**src/rtl/mod_n_pkg.sv**
```systemverilog
// -----------------------------------------------------------------------------
// mod_n_pkg
// Shared definitions for the modulo-N chain counter:
//   MOD_MIN / MOD_MAX / DIG_MAX : legal parameter limits
//   dir_t                       : count direction (DIR_DOWN=0, DIR_UP=1)
//   digit_w()                   : digit width for a modulus, ceil(log2) with a
//                                 floor of 1 bit so MODULUS=2 still gets a bit
// -----------------------------------------------------------------------------
package mod_n_pkg;

  localparam int MOD_MIN = 2;
  localparam int MOD_MAX = 256;
  localparam int DIG_MAX = 8;

  typedef enum logic {
    DIR_DOWN = 1'b0,
    DIR_UP   = 1'b1
  } dir_t;

  function automatic int digit_w(input int modulus);
    return (modulus > 2) ? $clog2(modulus) : 1;
  endfunction

endpackage : mod_n_pkg

```
**src/rtl/mod_n_digit.sv**
```systemverilog
// -----------------------------------------------------------------------------
// mod_n_digit
// One modulo-MODULUS digit register of the chain counter. Load has priority
// over stepping; an out-of-range load value is stored as 0 and flagged.
// Ports:
//   clk      in   clock, rising edge
//   clear    in   asynchronous active-low reset
//   step_in  in   advance this digit by one in the direction given by up
//   up       in   direction (dir_t)
//   load     in   synchronous parallel load of ld_val
//   ld_val   in   DW-bit load value
//   q        out  current digit value
//   at_max   out  digit == MODULUS-1
//   at_zero  out  digit == 0
//   illegal  out  ld_val >= MODULUS (combinational, meaningful during load)
// -----------------------------------------------------------------------------
module mod_n_digit
  import mod_n_pkg::*;
#(
  parameter int MODULUS = 10,
  parameter int DW      = digit_w(MODULUS)
) (
  input  logic          clk,
  input  logic          clear,
  input  logic          step_in,
  input  dir_t          up,
  input  logic          load,
  input  logic [DW-1:0] ld_val,
  output logic [DW-1:0] q,
  output logic          at_max,
  output logic          at_zero,
  output logic          illegal
);

  localparam logic [DW-1:0] MAX_V = DW'(MODULUS - 1);
  // One extra bit so MODULUS=256 (not representable in DW=8) compares correctly.
  localparam logic [DW:0]   MOD_V = (DW + 1)'(MODULUS);

  logic [DW-1:0] q_q, q_d;

  assign at_max  = (q_q == MAX_V);
  assign at_zero = (q_q == '0);
  assign illegal = ({1'b0, ld_val} >= MOD_V);
  assign q       = q_q;

  // Wrap points are explicit compares, never binary overflow, so non-power-of-2
  // moduli roll over at the right value.
  always_comb begin
    // NOTE: default assignment first keeps every path driven, so no latch is inferred.
    q_d = q_q;
    if (load) begin
      q_d = illegal ? '0 : ld_val;
    end else if (step_in) begin
      if (up == DIR_UP) q_d = at_max  ? '0    : q_q + DW'(1);
      else              q_d = at_zero ? MAX_V : q_q - DW'(1);
    end
  end

  always_ff @(posedge clk or negedge clear) begin
    // NOTE: sequential state uses non-blocking assignments so all registers
    // update together from pre-edge values.
    if (!clear) q_q <= '0;
    else        q_q <= q_d;
  end

endmodule : mod_n_digit

```
**src/rtl/mod_n_chain_counter.sv**
```systemverilog
// -----------------------------------------------------------------------------
// mod_n_chain_counter
// DIGITS cascaded modulo-MODULUS digits (default: 2-digit BCD, 00..99) with
// up/down counting, enable, synchronous parallel load, a combinational
// terminal-count flag and registered wrap / load-error pulses.
// Configuration macro:
//   MODN_SAT_EN  when defined, the chain saturates at all-max (up) or all-zero
//                (down) instead of wrapping; wrap never asserts, tc still does.
// Ports:
//   clk       in   clock, rising edge
//   clear     in   asynchronous active-low reset
//   en        in   count enable, one step per clock
//   up        in   1 = increment, 0 = decrement
//   load      in   synchronous parallel load (wins over en)
//   load_val  in   digit i at load_val[i*DW +: DW]
//   q         out  count, digit 0 least significant
//   tc        out  terminal count: en & ~load & chain at its end value
//   wrap      out  one-cycle pulse after a full-chain rollover
//   load_err  out  one-cycle pulse after a load holding an illegal digit
// -----------------------------------------------------------------------------
module mod_n_chain_counter
  import mod_n_pkg::*;
#(
  parameter  int MODULUS = 10,
  parameter  int DIGITS  = 2,
  localparam int DW      = digit_w(MODULUS)
) (
  input  logic                 clk,
  input  logic                 clear,
  input  logic                 en,
  input  logic                 up,
  input  logic                 load,
  input  logic [DIGITS*DW-1:0] load_val,
  output logic [DIGITS*DW-1:0] q,
  output logic                 tc,
  output logic                 wrap,
  output logic                 load_err
);

  if (MODULUS < MOD_MIN || MODULUS > MOD_MAX) begin : g_bad_modulus
    $error("mod_n_chain_counter: MODULUS=%0d outside %0d..%0d", MODULUS, MOD_MIN, MOD_MAX);
  end
  if (DIGITS < 1 || DIGITS > DIG_MAX) begin : g_bad_digits
    $error("mod_n_chain_counter: DIGITS=%0d outside 1..%0d", DIGITS, DIG_MAX);
  end

  dir_t              dir;
  logic [DIGITS-1:0] at_max, at_zero, illegal, hit, step;
  logic              all_hit, count_en, run;
  logic              wrap_q, wrap_d;
  logic              load_err_q, load_err_d;

  assign dir = dir_t'(up);

  for (genvar i = 0; i < DIGITS; i++) begin : g_digit
    mod_n_digit #(
      .MODULUS (MODULUS),
      .DW      (DW)
    ) u_digit (
      .clk     (clk),
      .clear   (clear),
      .step_in (step[i]),
      .up      (dir),
      .load    (load),
      .ld_val  (load_val[i*DW +: DW]),
      .q       (q[i*DW +: DW]),
      .at_max  (at_max[i]),
      .at_zero (at_zero[i]),
      .illegal (illegal[i])
    );
    // A digit "hits" when it is at the value that passes a carry/borrow upward.
    assign hit[i] = (dir == DIR_UP) ? at_max[i] : at_zero[i];
  end

  assign all_hit = &hit;
  assign tc      = en & ~load & all_hit;

`ifdef MODN_SAT_EN
  // Pinned at the end value: suppress the step that would roll the chain over.
  assign count_en = en & ~load & ~all_hit;
  assign wrap_d   = 1'b0;
`else
  assign count_en = en & ~load;
  assign wrap_d   = tc;
`endif

  assign load_err_d = load & (|illegal);

  // Ripple AND-chain: digit i steps only if every lower digit is at its hit value.
  always_comb begin
    run  = 1'b1;
    step = '0;
    for (int i = 0; i < DIGITS; i++) begin
      step[i] = count_en & run;
      run     = run & hit[i];
    end
  end

  always_ff @(posedge clk or negedge clear) begin
    if (!clear) begin
      wrap_q     <= 1'b0;
      load_err_q <= 1'b0;
    end else begin
      wrap_q     <= wrap_d;
      load_err_q <= load_err_d;
    end
  end

  assign wrap     = wrap_q;
  assign load_err = load_err_q;

endmodule : mod_n_chain_counter
```
**config.mk**
```make
export PLATFORM = ihp-sg13g2
export DESIGN_NAME = mod_n_chain_counter
export DESIGN_NICKNAME = d
export VERILOG_FILES = /design/src/rtl/mod_n_pkg.sv /design/src/rtl/mod_n_digit.sv /design/src/rtl/mod_n_chain_counter.sv
export SDC_FILE = /design/constraint.sdc
export NUM_CORES = 1
export LEC_CHECK = 0
export BUFFER_PORTS_ARGS = -buffer_cell sg13g2_buf_2
export CAP_MARGIN = 20
export CELL_PAD_IN_SITES_DETAIL_PLACEMENT = 0
export CELL_PAD_IN_SITES_GLOBAL_PLACEMENT = 1
export CORE_AREA = 24 24 87 90
export CTS_BUF_LIST = sg13g2_buf_4
export DETAILED_ROUTE_END_ITERATION = 10
export DIE_AREA = 0 0 111 114
export PLACE_DENSITY_LB_ADDON = 0.05
export RECOVER_POWER = 50
export SLEW_MARGIN = 20
export SYNTH_ARGS = -nofsm -noshare
export SYNTH_HDL_FRONTEND = slang
export SYNTH_SLANG_ARGS = --single-unit
```
**constraint.sdc**
```tcl
create_clock -name clk -period 1.7 [get_ports clk]
set_input_delay 0.51 -clock clk [delete_from_list [all_inputs] [get_ports clk]]
set_output_delay 0.51 -clock clk [all_outputs]
set_load 0.02 [all_outputs]
```
==> results of run 1 <==
kinds of logic after synthesis:
logic type                Yosys count
muxes                               2
xor gates and xnor gates            5
AOI/OAI and AO/OA                  28
and+or+nand+nor                    51
DFF                                10
buffers and inverters              14
critical path, stage by stage:
cell	delay [ps]
buf_2	80
nor2_2	60
a22oi_1	80
nor4_2	150
and2_1	120
buf_2	100
synth_stat cells, drive strengths merged:
cell and count:
xor2 1, nor4 4, nor2 7, a221oi 7
dfrbpq 10, o21ai 11, a22oi 4, a21oi 6
and2 6, inv 5, nor3 3, xnor2 4
nand3 6, nand2 9, nand3b 4, or2 3
buf 9, or3 1, nor2b 2, nand4 1
mux2 2, nand2b 5
layout make-up:
type,count,area (um^2)
Clock buffer,3,43.5
Timing Repair Buffer,38,308
Fill cell,257,2050
Sequential cell,10,490
Multi-Input combinational cell,86,884
Inverter,5,27.2
sequential cells by signal, summed over array words and instances (netlist names):
| signal | flops |
|---|---|
| load_err | 1 |
| wrap | 1 |
| g_digit.u_digit.q | 8 |
per-layer routing:
layer   vias to the layer above  GRT usage  part of all wire
Metal4                        0          0            0.0061
Metal1                      466          -                 -
Metal5                        -          0                 0
Metal3                        4     0.0659              0.50
Metal2                      397     0.0775              0.49
worst max path at each step:
stage | to | from | cells past startpoint | slack [ps]
after floorplan | tc | up | 5 | 40
after global placement | tc | up | 6 | 100
after detailed placement | tc | up | 6 | 90
after CTS | tc | up | 6 | 90
after global routing | tc | up | 6 | 20
final | tc | up | 6 | 100
power groups by stage:
| stage | Clock (mW) | Sequential [mW] | Combinational, mW |
|---|---|---|---|
| floorplan | 0 | 0.369 | 0.103 |
| global placement | 0 | 0.363 | 0.164 |
| detailed placement | 0 | 0.363 | 0.165 |
| CTS | 0.117 | 0.360 | 0.166 |
| global route | 0.126 | 0.363 | 0.183 |
| finish | 0.115 | 0.360 | 0.163 |
per-stage QoR:
| stage | instance area, um^2 | utilization | instances |
|---|---|---|---|
| global placement | 1720 | 0.452 | 139 |
| finish | 1750 | 0.461 | 142 |
| detailed placement | 1720 | 0.452 | 139 |
| global route | 1750 | 0.461 | 142 |
| CTS | 1760 | 0.463 | 142 |
| floorplan | 1480 | - | 110 |
==> results.py, run 1 <==
metrics = {
    "setup_path": {
        "rr_endpoint": "g_digit[1].u_digit.q[2]",
        "worst_ep_arrival_time_ps": 1090,
        "path_max_fanout": 6,
        "crit_path_end_kind": "output port",
        "reg2reg_depth": 6,
        "r2r_slack_ps": 490,
        "startpoint_type": "primary input",
        "worstReg2RegStart": "g_digit[0].u_digit.q[0]",
        "path_class": "in -> out",
        "cp.required_ps": 1190,
    },
    "timing": {
        "holdWs_ps": 356,
        "max_freq_mhz": 623,
        "hold_viol_final": 0,
        "slew_headroom": 0.923,
        "worst_slack_ps": 95.6,
        "finalClockSkew_ps": 3.60,
        "drv_fanout": 0,
        "min_period_over_period": 0.944,
        "worst_pin_slew_ps": 194,
        "rsz0062_at_grt": "false",
        "fin_setup_tns_ps": 0,
        "fin_crit_ps": 1600,
        "drv_slew": 0,
        "finalSetupViolations": 0,
    },
    "place": {
        "dpl_worst_slack_ps": 88.8,
        "port_buffers": 23,
        "dpl.hpwl_um": 2600,
        "gp_congestion": 0.490,
    },
    "die": {
        "die_area_mm2": 0.0127,
        "fp-row-count": 16,
        "core_mm2": 0.00380,
        "start_util": 0.390,
        "tap_cells": 0,
        "fp.dieW_um": 111,
        "die_h_um": 114,
        "pin_count": 24,
    },
    "power": {
        "power_uw": 638,
        "seqPwrFrac": 0.564,
        "switchingPower_uw": 159,
        "power_density_mw_per_mm2": 364,
        "swShare": 0.249,
        "p_int_uw": 479,
        "pwr-share-clk": 0.181,
        "p_comb_frac": 0.255,
        "peakVddDrop_mv": 4.37,
        "leakagePower_nw": 132,
    },
    "detailed_routing": {
        "wl_metal3_um": 1580,
        "wire_per_inst_um": 22.0,
        "wl_um": 3130,
        "drt_iter0_drc": 29,
        "wl_metal4_um": 19,
        "ant_nets": 0,
        "first_pass_iters": 4,
        "vias_per_cell": 6.11,
        "drc_errors": 0,
        "wl_metal2_um": 1530,
        "vias": 867,
    },
    "yosys": {
        "postSynthCellCount": 110,
        "synth_compound_area_frac": 0.202,
        "synth_xor_area_frac": 0.0489,
        "yosys.area_share.simple": 0.320,
        "synth_seq_cells": 10,
        "synth_mux_area_frac": 0.0245,
        "synthTopCellsByArea": "dfrbpq_1 33%, a221oi_1 6.8%, o21ai_1 6.7%, nand2_1 4.4%, xnor2_1 3.9%",
        "synth_top_area_cell": "dfrbpq_1",
        "synth_top_area_frac": 0.330,
        "synth_comb_area_leader": "simple AND/OR/NAND/NOR gates",
        "synth_area_per_cell_um2": 13.5,
        "yosysWarnings": 1,
        "ys_types": 26,
        "syn_area_mm2": 0.00148,
        "ys_seq_area_frac": 0.330,
        "synth.net_count": 123,
    },
    "clock_network": {
        "cts_tree": "done",
        "ctsLongestPathBuffers": 2,
        "cts_resized": 0,
        "cts.sinks": 10,
        "cts_hold_buf": 0,
        "postCtsSetupBuffers": 0,
        "cts_buffers": 3,
        "clk_pin_slew_ps": 40,
        "cts.htree.levels": 1,
        "root_buffer": "buf_4",
        "clock_latency_ps": 170,
    },
    "job": {
        "cap_violations": 0,
    },
    "cells_and_area": {
        "antenna-diode-count": 0,
        "layout-drive-gt1-share": 0.162,
        "area_growth_pct": 18.1,
        "final_cell_mix": "20 x buf_1, 18 x buf_2, 11 x o21ai_1",
        "final_common_cell": "buf_1",
        "nets": 157,
    },
    "grt": {
        "antenna_found_initial": 0,
        "first_global_vias": 888,
        "grt_pass1_wl_um": 5030,
        "grt.overflow.total": 0,
        "grt_usage": 0.0356,
        "grt_max_degree": 9,
    },
    "hold_path": {
        "holdPathEnd": "wrap",
        "worstHoldStart": "g_digit[1].u_digit.q[2]",
        "holdPathStages": 2,
        "hp-class": "reg -> reg",
    },
    "run_status": {
        "status": "finished, final reports clean",
    },
}
No activity file was read; power rests on OpenSTA's default activity.
==> inputs of run 2 (changes only) <==
==> constraint.sdc (replaced) <==
create_clock -name clk -period 2 [get_ports clk]
set_input_delay 0.6 -clock clk [delete_from_list [all_inputs] [get_ports clk]]
set_output_delay 0.6 -clock clk [all_outputs]
set_load 0.02 [all_outputs]
==> run 2 against run 1 <==
Clock power down 16%; sequential power fell by 15%; sequential share of layout area rose by 0.23 points; routed wire length up 3.2%; cell area shrank 0.83%; critical path type unchanged; critical endpoint unchanged.
==> results.py, run 2 (same netlist as run 1, synthesis figures left out) <==
metrics = {
    "setup_path": {
        "rr_endpoint": "g_digit[1].u_digit.q[2]",
        "r2r_slack_ps": 820,
        "cp_slowest_cell": "nor4_2",
        "startpoint": "load",
        "startpoint_type": "primary input",
        "worst_ep_arrival_time_ps": 1250,
        "reg2reg_depth": 6,
        "cp_common_cell": "buf_2",
        "path_max_fanout": 6,
        "crit_chain": "buf_2, inv_1, nand2_1, nor4_2, and2_1, buf_2",
        "cp.required_ps": 1400,
        "crit_path_end_kind": "output port",
        "cpPeakStageDelay_ps": 130,
        "worstReg2RegStart": "g_digit[0].u_digit.q[0]",
        "path_class": "in -> out",
    },
    "detailed_routing": {
        "drc_errors": 0,
        "wire_per_inst_um": 23.1,
        "vias_per_cell": 6.19,
        "drt_iter0_drc": 32,
        "ant_nets": 0,
        "first_pass_iters": 4,
        "vias": 867,
        "wl_um": 3230,
    },
    "cells_and_area": {
        "seq_area_um2": 490,
        "fillerInstances": 237,
        "final_cell_mix": "18 x buf_1, 18 x buf_2, 11 x o21ai_1",
        "final_util": 0.457,
        "multi_input_area_um2": 884,
        "area_growth_pct": 17.1,
        "nets": 155,
        "fin_area_mm2": 0.00174,
        "largest_register_ffs": 8,
        "layout-drive-gt1-share": 0.164,
        "antenna-diode-count": 0,
    },
    "clock_network": {
        "cts_hold_buf": 0,
        "cts_tree": "done",
        "cts_buffers": 3,
        "cts.htree.levels": 1,
        "clock_latency_ps": 170,
        "cts.sinks": 10,
        "postCtsSetupBuffers": 0,
        "clk_pin_slew_ps": 40,
        "cts_resized": 0,
        "root_buffer": "buf_4",
        "ctsLongestPathBuffers": 2,
    },
    "place": {
        "port_buffers": 23,
        "dpl_worst_slack_ps": 144,
        "gp_congestion": 0.486,
        "dpl.hpwl_um": 2620,
        "post_dp_cell_area_mm2": 0.00170,
    },
    "die": {
        "die_h_um": 114,
        "start_util": 0.390,
        "pin_count": 24,
        "core_mm2": 0.00380,
        "die_area_mm2": 0.0127,
        "fp.dieW_um": 111,
        "fp-row-count": 16,
        "tap_cells": 0,
    },
    "hold_path": {
        "holdPathEnd": "wrap",
        "worstHoldStart": "g_digit[1].u_digit.q[2]",
        "hp-class": "reg -> reg",
        "holdPathStages": 2,
    },
    "timing": {
        "fin_setup_tns_ps": 0,
        "drv_slew": 0,
        "drv_fanout": 0,
        "finalClockSkew_ps": 2.76,
        "hold_viol_final": 0,
        "holdWs_ps": 380,
        "finalSetupViolations": 0,
        "fin_crit_ps": 1850,
        "worst_slack_ps": 150,
        "max_freq_mhz": 541,
        "slew_headroom": 0.907,
        "min_period_over_period": 0.925,
        "worst_pin_slew_ps": 232,
        "rsz0062_at_grt": "false",
    },
    "power": {
        "peakVddDrop_mv": 2.72,
        "power_density_mw_per_mm2": 312,
        "leakagePower_nw": 136,
    },
    "grt": {
        "grt_max_degree": 9,
        "grt_pass1_wl_um": 5230,
        "grt_usage": 0.0370,
        "grt.overflow.total": 0,
        "first_global_vias": 923,
        "antenna_found_initial": 0,
    },
    "job": {
        "cap_violations": 0,
    },
    "run_status": {
        "status": "finished, final reports clean",
    },
}
-- run 2: cell count changes in the layout (fill, tap and decap cells not counted), sizes merged --
cell / before / now
buf: 41 / 39
-- run 2: worst max-delay path, delay by kind of cell --
family,cells,cell delay (ps)
AND/OR/NAND/NOR,3,370
buffers and inverters,3,280
-- run 2: worst max path at each step --
stage          to  slack, ps  cells after the start
3_3_place_gp   tc        180                      6
4_1_cts        tc        140                      6
6_report       tc        150                      6
3_5_place_dp   tc        140                      6
5_1_grt        tc         60                      6
2_1_floorplan  tc        160                      5
-- run 2: final cells by class --
class,count,share of cell area
multi-input combinational,86,0.508
sequential,10,0.282
timing repair buffer,36,0.169
clock buffer,3,0.0251
inverter,5,0.0157
-- run 2: metal layers --
layer | routed length [um] | part of all wire | track usage
Metal2 | 1580 | 0.49 | 0.0798
Metal3 | 1630 | 0.50 | 0.0691
Metal4 | 17 | 0.0053 | 0
Metal5 | 0 | 0 | 0
-- run 2: per-stage QoR --
stage          total power, mW  cells
2_1_floorplan            0.401    110
3_3_place_gp             0.449    137
3_5_place_dp             0.449    137
4_1_cts                  0.545    140
5_1_grt                  0.570    140
6_report                 0.541    140
-- run 2: power by group --
| group | internal (mW) | total, mW | switching, mW |
|---|---|---|---|
| Combinational | 0.0607 | 0.140 | 0.0789 |
| Clock | 0.0550 | 0.0969 | 0.0418 |
| Sequential | 0.291 | 0.305 | 0.0142 |
==> inputs of run 3 (changes only) <==
--- a/config.mk
+++ b/config.mk
@@ -5,6 +5,7 @@
 export SDC_FILE = /design/constraint.sdc
 export NUM_CORES = 1
 export LEC_CHECK = 0
+export ABC_AREA = 1
 export BUFFER_PORTS_ARGS = -buffer_cell sg13g2_buf_2
 export CAP_MARGIN = 20
 export CELL_PAD_IN_SITES_DETAIL_PLACEMENT = 0
==> run 3 against run 2 <==
Sequential power grew 9.5%; sequential cell count is the same; critical path depth up 1; register-to-register slack better by 90 ps.
==> results.py, run 3 <==
metrics = {
    "run_status": {
        "status": "finished, final reports clean",
    },
    "cells_and_area": {
        "nets": 163,
        "seq_area_um2": 490,
        "layout.cells.non_filler": 148,
        "final_cell_mix": "30 x nand2_1, 19 x buf_2, 16 x nand3_1",
        "final_util": 0.430,
        "fillerInstances": 268,
        "multi_input_area_um2": 791,
        "area_growth_pct": 19.0,
        "layout-drive-gt1-share": 0.162,
        "antenna-diode-count": 0,
        "largest_register_ffs": 8,
        "final_common_cell": "nand2_1",
        "fin_area_mm2": 0.00164,
    },
    "setup_path": {
        "crit_path_end_kind": "output port",
        "startpoint": "up",
        "worstReg2RegStart": "g_digit[0].u_digit.q[0]",
        "cp.required_ps": 1400,
        "startpoint_type": "primary input",
        "rr_endpoint": "g_digit[1].u_digit.q[0]",
        "worst_ep_arrival_time_ps": 1240,
        "reg2reg_depth": 8,
        "r2r_slack_ps": 910,
        "crit_path_end": "tc",
        "path_max_fanout": 5,
        "path_class": "in -> out",
    },
    "place": {
        "dpl.hpwl_um": 2690,
        "port_buffers": 23,
        "gp_congestion": 0.503,
        "post_dp_cell_area_mm2": 0.00160,
        "dpl_worst_slack_ps": 168,
        "dp.cells": 145,
    },
    "job": {
        "cap_violations": 0,
    },
    "die": {
        "pin_count": 24,
        "core_mm2": 0.00380,
        "die_h_um": 114,
        "fp-row-count": 16,
        "tap_cells": 0,
        "fp.dieW_um": 111,
        "start_util": 0.362,
        "die_area_mm2": 0.0127,
    },
    "power": {
        "power_uw": 595,
        "leakagePower_nw": 137,
        "peakVddDrop_mv": 4.54,
        "power_density_mw_per_mm2": 364,
    },
    "timing": {
        "drv_fanout": 0,
        "hold_viol_final": 0,
        "finalSetupViolations": 0,
        "worst_pin_slew_ps": 193,
        "min_period_over_period": 0.922,
        "worst_slack_ps": 156,
        "drv_slew": 0,
        "finalClockSkew_ps": 1.24,
        "holdWs_ps": 354,
        "max_freq_mhz": 542,
        "rsz0062_at_grt": "false",
        "fin_crit_ps": 1840,
        "fin_setup_tns_ps": 0,
        "slew_headroom": 0.923,
    },
    "grt": {
        "grt_usage": 0.0373,
        "grt_max_degree": 9,
        "antenna_found_initial": 0,
        "grt_pass1_wl_um": 5140,
        "first_global_vias": 926,
        "grt.overflow.total": 0,
    },
    "yosys": {
        "ys_seq_area_frac": 0.356,
        "synth.net_count": 132,
        "postSynthCellCount": 119,
        "synth_top_area_frac": 0.356,
        "synthTopCellsByArea": "dfrbpq_1 36%, nand2_1 15%, nand3_1 11%, nor2_1 7.4%, a21oi_1 5.9%",
        "ys_types": 18,
        "synth_area_per_cell_um2": 11.6,
        "yosysMostFrequentCell": "nand2_1",
        "yosysWarnings": 1,
        "synth_top_area_cell": "dfrbpq_1",
        "ys_top_cells_by_count": "29 x nand2_1, 16 x nand3_1, 15 x inv_1, 14 x nor2_1, 10 x dfrbpq_1",
        "synth_seq_cells": 10,
        "syn_area_mm2": 0.00138,
        "synth-main-ff-cell": "dfrbpq_1",
    },
    "clock_network": {
        "root_buffer": "buf_4",
        "cts_resized": 0,
        "ctsLongestPathBuffers": 2,
        "cts_hold_buf": 0,
        "cts.htree.levels": 1,
        "cts.sinks": 10,
        "cts_buffers": 3,
        "cts_tree": "done",
        "postCtsSetupBuffers": 0,
        "clock_latency_ps": 170,
        "clk_pin_slew_ps": 40,
    },
    "detailed_routing": {
        "first_pass_iters": 4,
        "drt_iter0_drc": 47,
        "vias": 821,
        "drc_errors": 0,
        "ant_nets": 0,
        "wire_per_inst_um": 21.8,
        "wl_um": 3230,
        "vias_per_cell": 5.55,
    },
    "hold_path": {
        "hp-class": "reg -> reg",
    },
}
[run 3: cell count changes in the layout (fill, tap and decap cells not counted), moves of 6 or more]
cell and change:
nand2_1 +21, inv_1 +10, nor2_1 +8, a221oi_1 -7
buf_1 -10, nand3_1 +10, and2_1 -6
[run 3: cells by family (layout without fill, tap and decap cells)]
group                     Yosys count  count (layout)  synth area share
buffers and inverters              16              45            0.0660
DFF                                10              10             0.356
and+or+nand+nor                    72              72             0.429
AOI/OAI and AO/OA                  19              19             0.128
xor gates and xnor gates            2               2            0.0211
[run 3: layer usage]
| layer | GRT usage | share of wire | vias to the layer above | wire [um] |
|---|---|---|---|---|
| Metal5 | 0 | 0 | - | 0 |
| Metal4 | 0 | 0.0096 | 0 | 31 |
| Metal3 | 0.0625 | 0.49 | 6 | 1570 |
| Metal2 | 0.0902 | 0.50 | 363 | 1630 |
| Metal1 | - | - | 452 | - |
[run 3: area by class of cell]
| type | instances | share of cell area |
|---|---|---|
| multi-input cells | 93 | 0.483 |
| flip-flops and latches | 10 | 0.299 |
| repair buffers | 27 | 0.141 |
| inverters | 15 | 0.0499 |
| clock buffers | 3 | 0.0266 |
[run 3: critical path, cell delays in order]
cell	delay (ps)
buf_2	70
inv_1	80
nand2_1	90
nand3_1	100
inv_1	60
and3_1	130
buf_2	110
[run 3: worst min-delay path by stage]
stage                                 start                       to  cells after the start
floorplan           g_digit[0].u_digit.q[1]  g_digit[0].u_digit.q[1]                      2
global placement    g_digit[0].u_digit.q[1]  g_digit[0].u_digit.q[1]                      2
detailed placement  g_digit[0].u_digit.q[1]  g_digit[0].u_digit.q[1]                      2
CTS                 g_digit[0].u_digit.q[1]  g_digit[0].u_digit.q[1]                      2
global route        g_digit[0].u_digit.q[1]  g_digit[0].u_digit.q[1]                      2
finish              g_digit[0].u_digit.q[1]  g_digit[0].u_digit.q[1]                      2
[run 3: where the power goes]
group / switching [mW] / internal (mW)
Combinational: 0.0980 / 0.0663
Clock: 0.0417 / 0.0550
Sequential: 0.0284 / 0.306
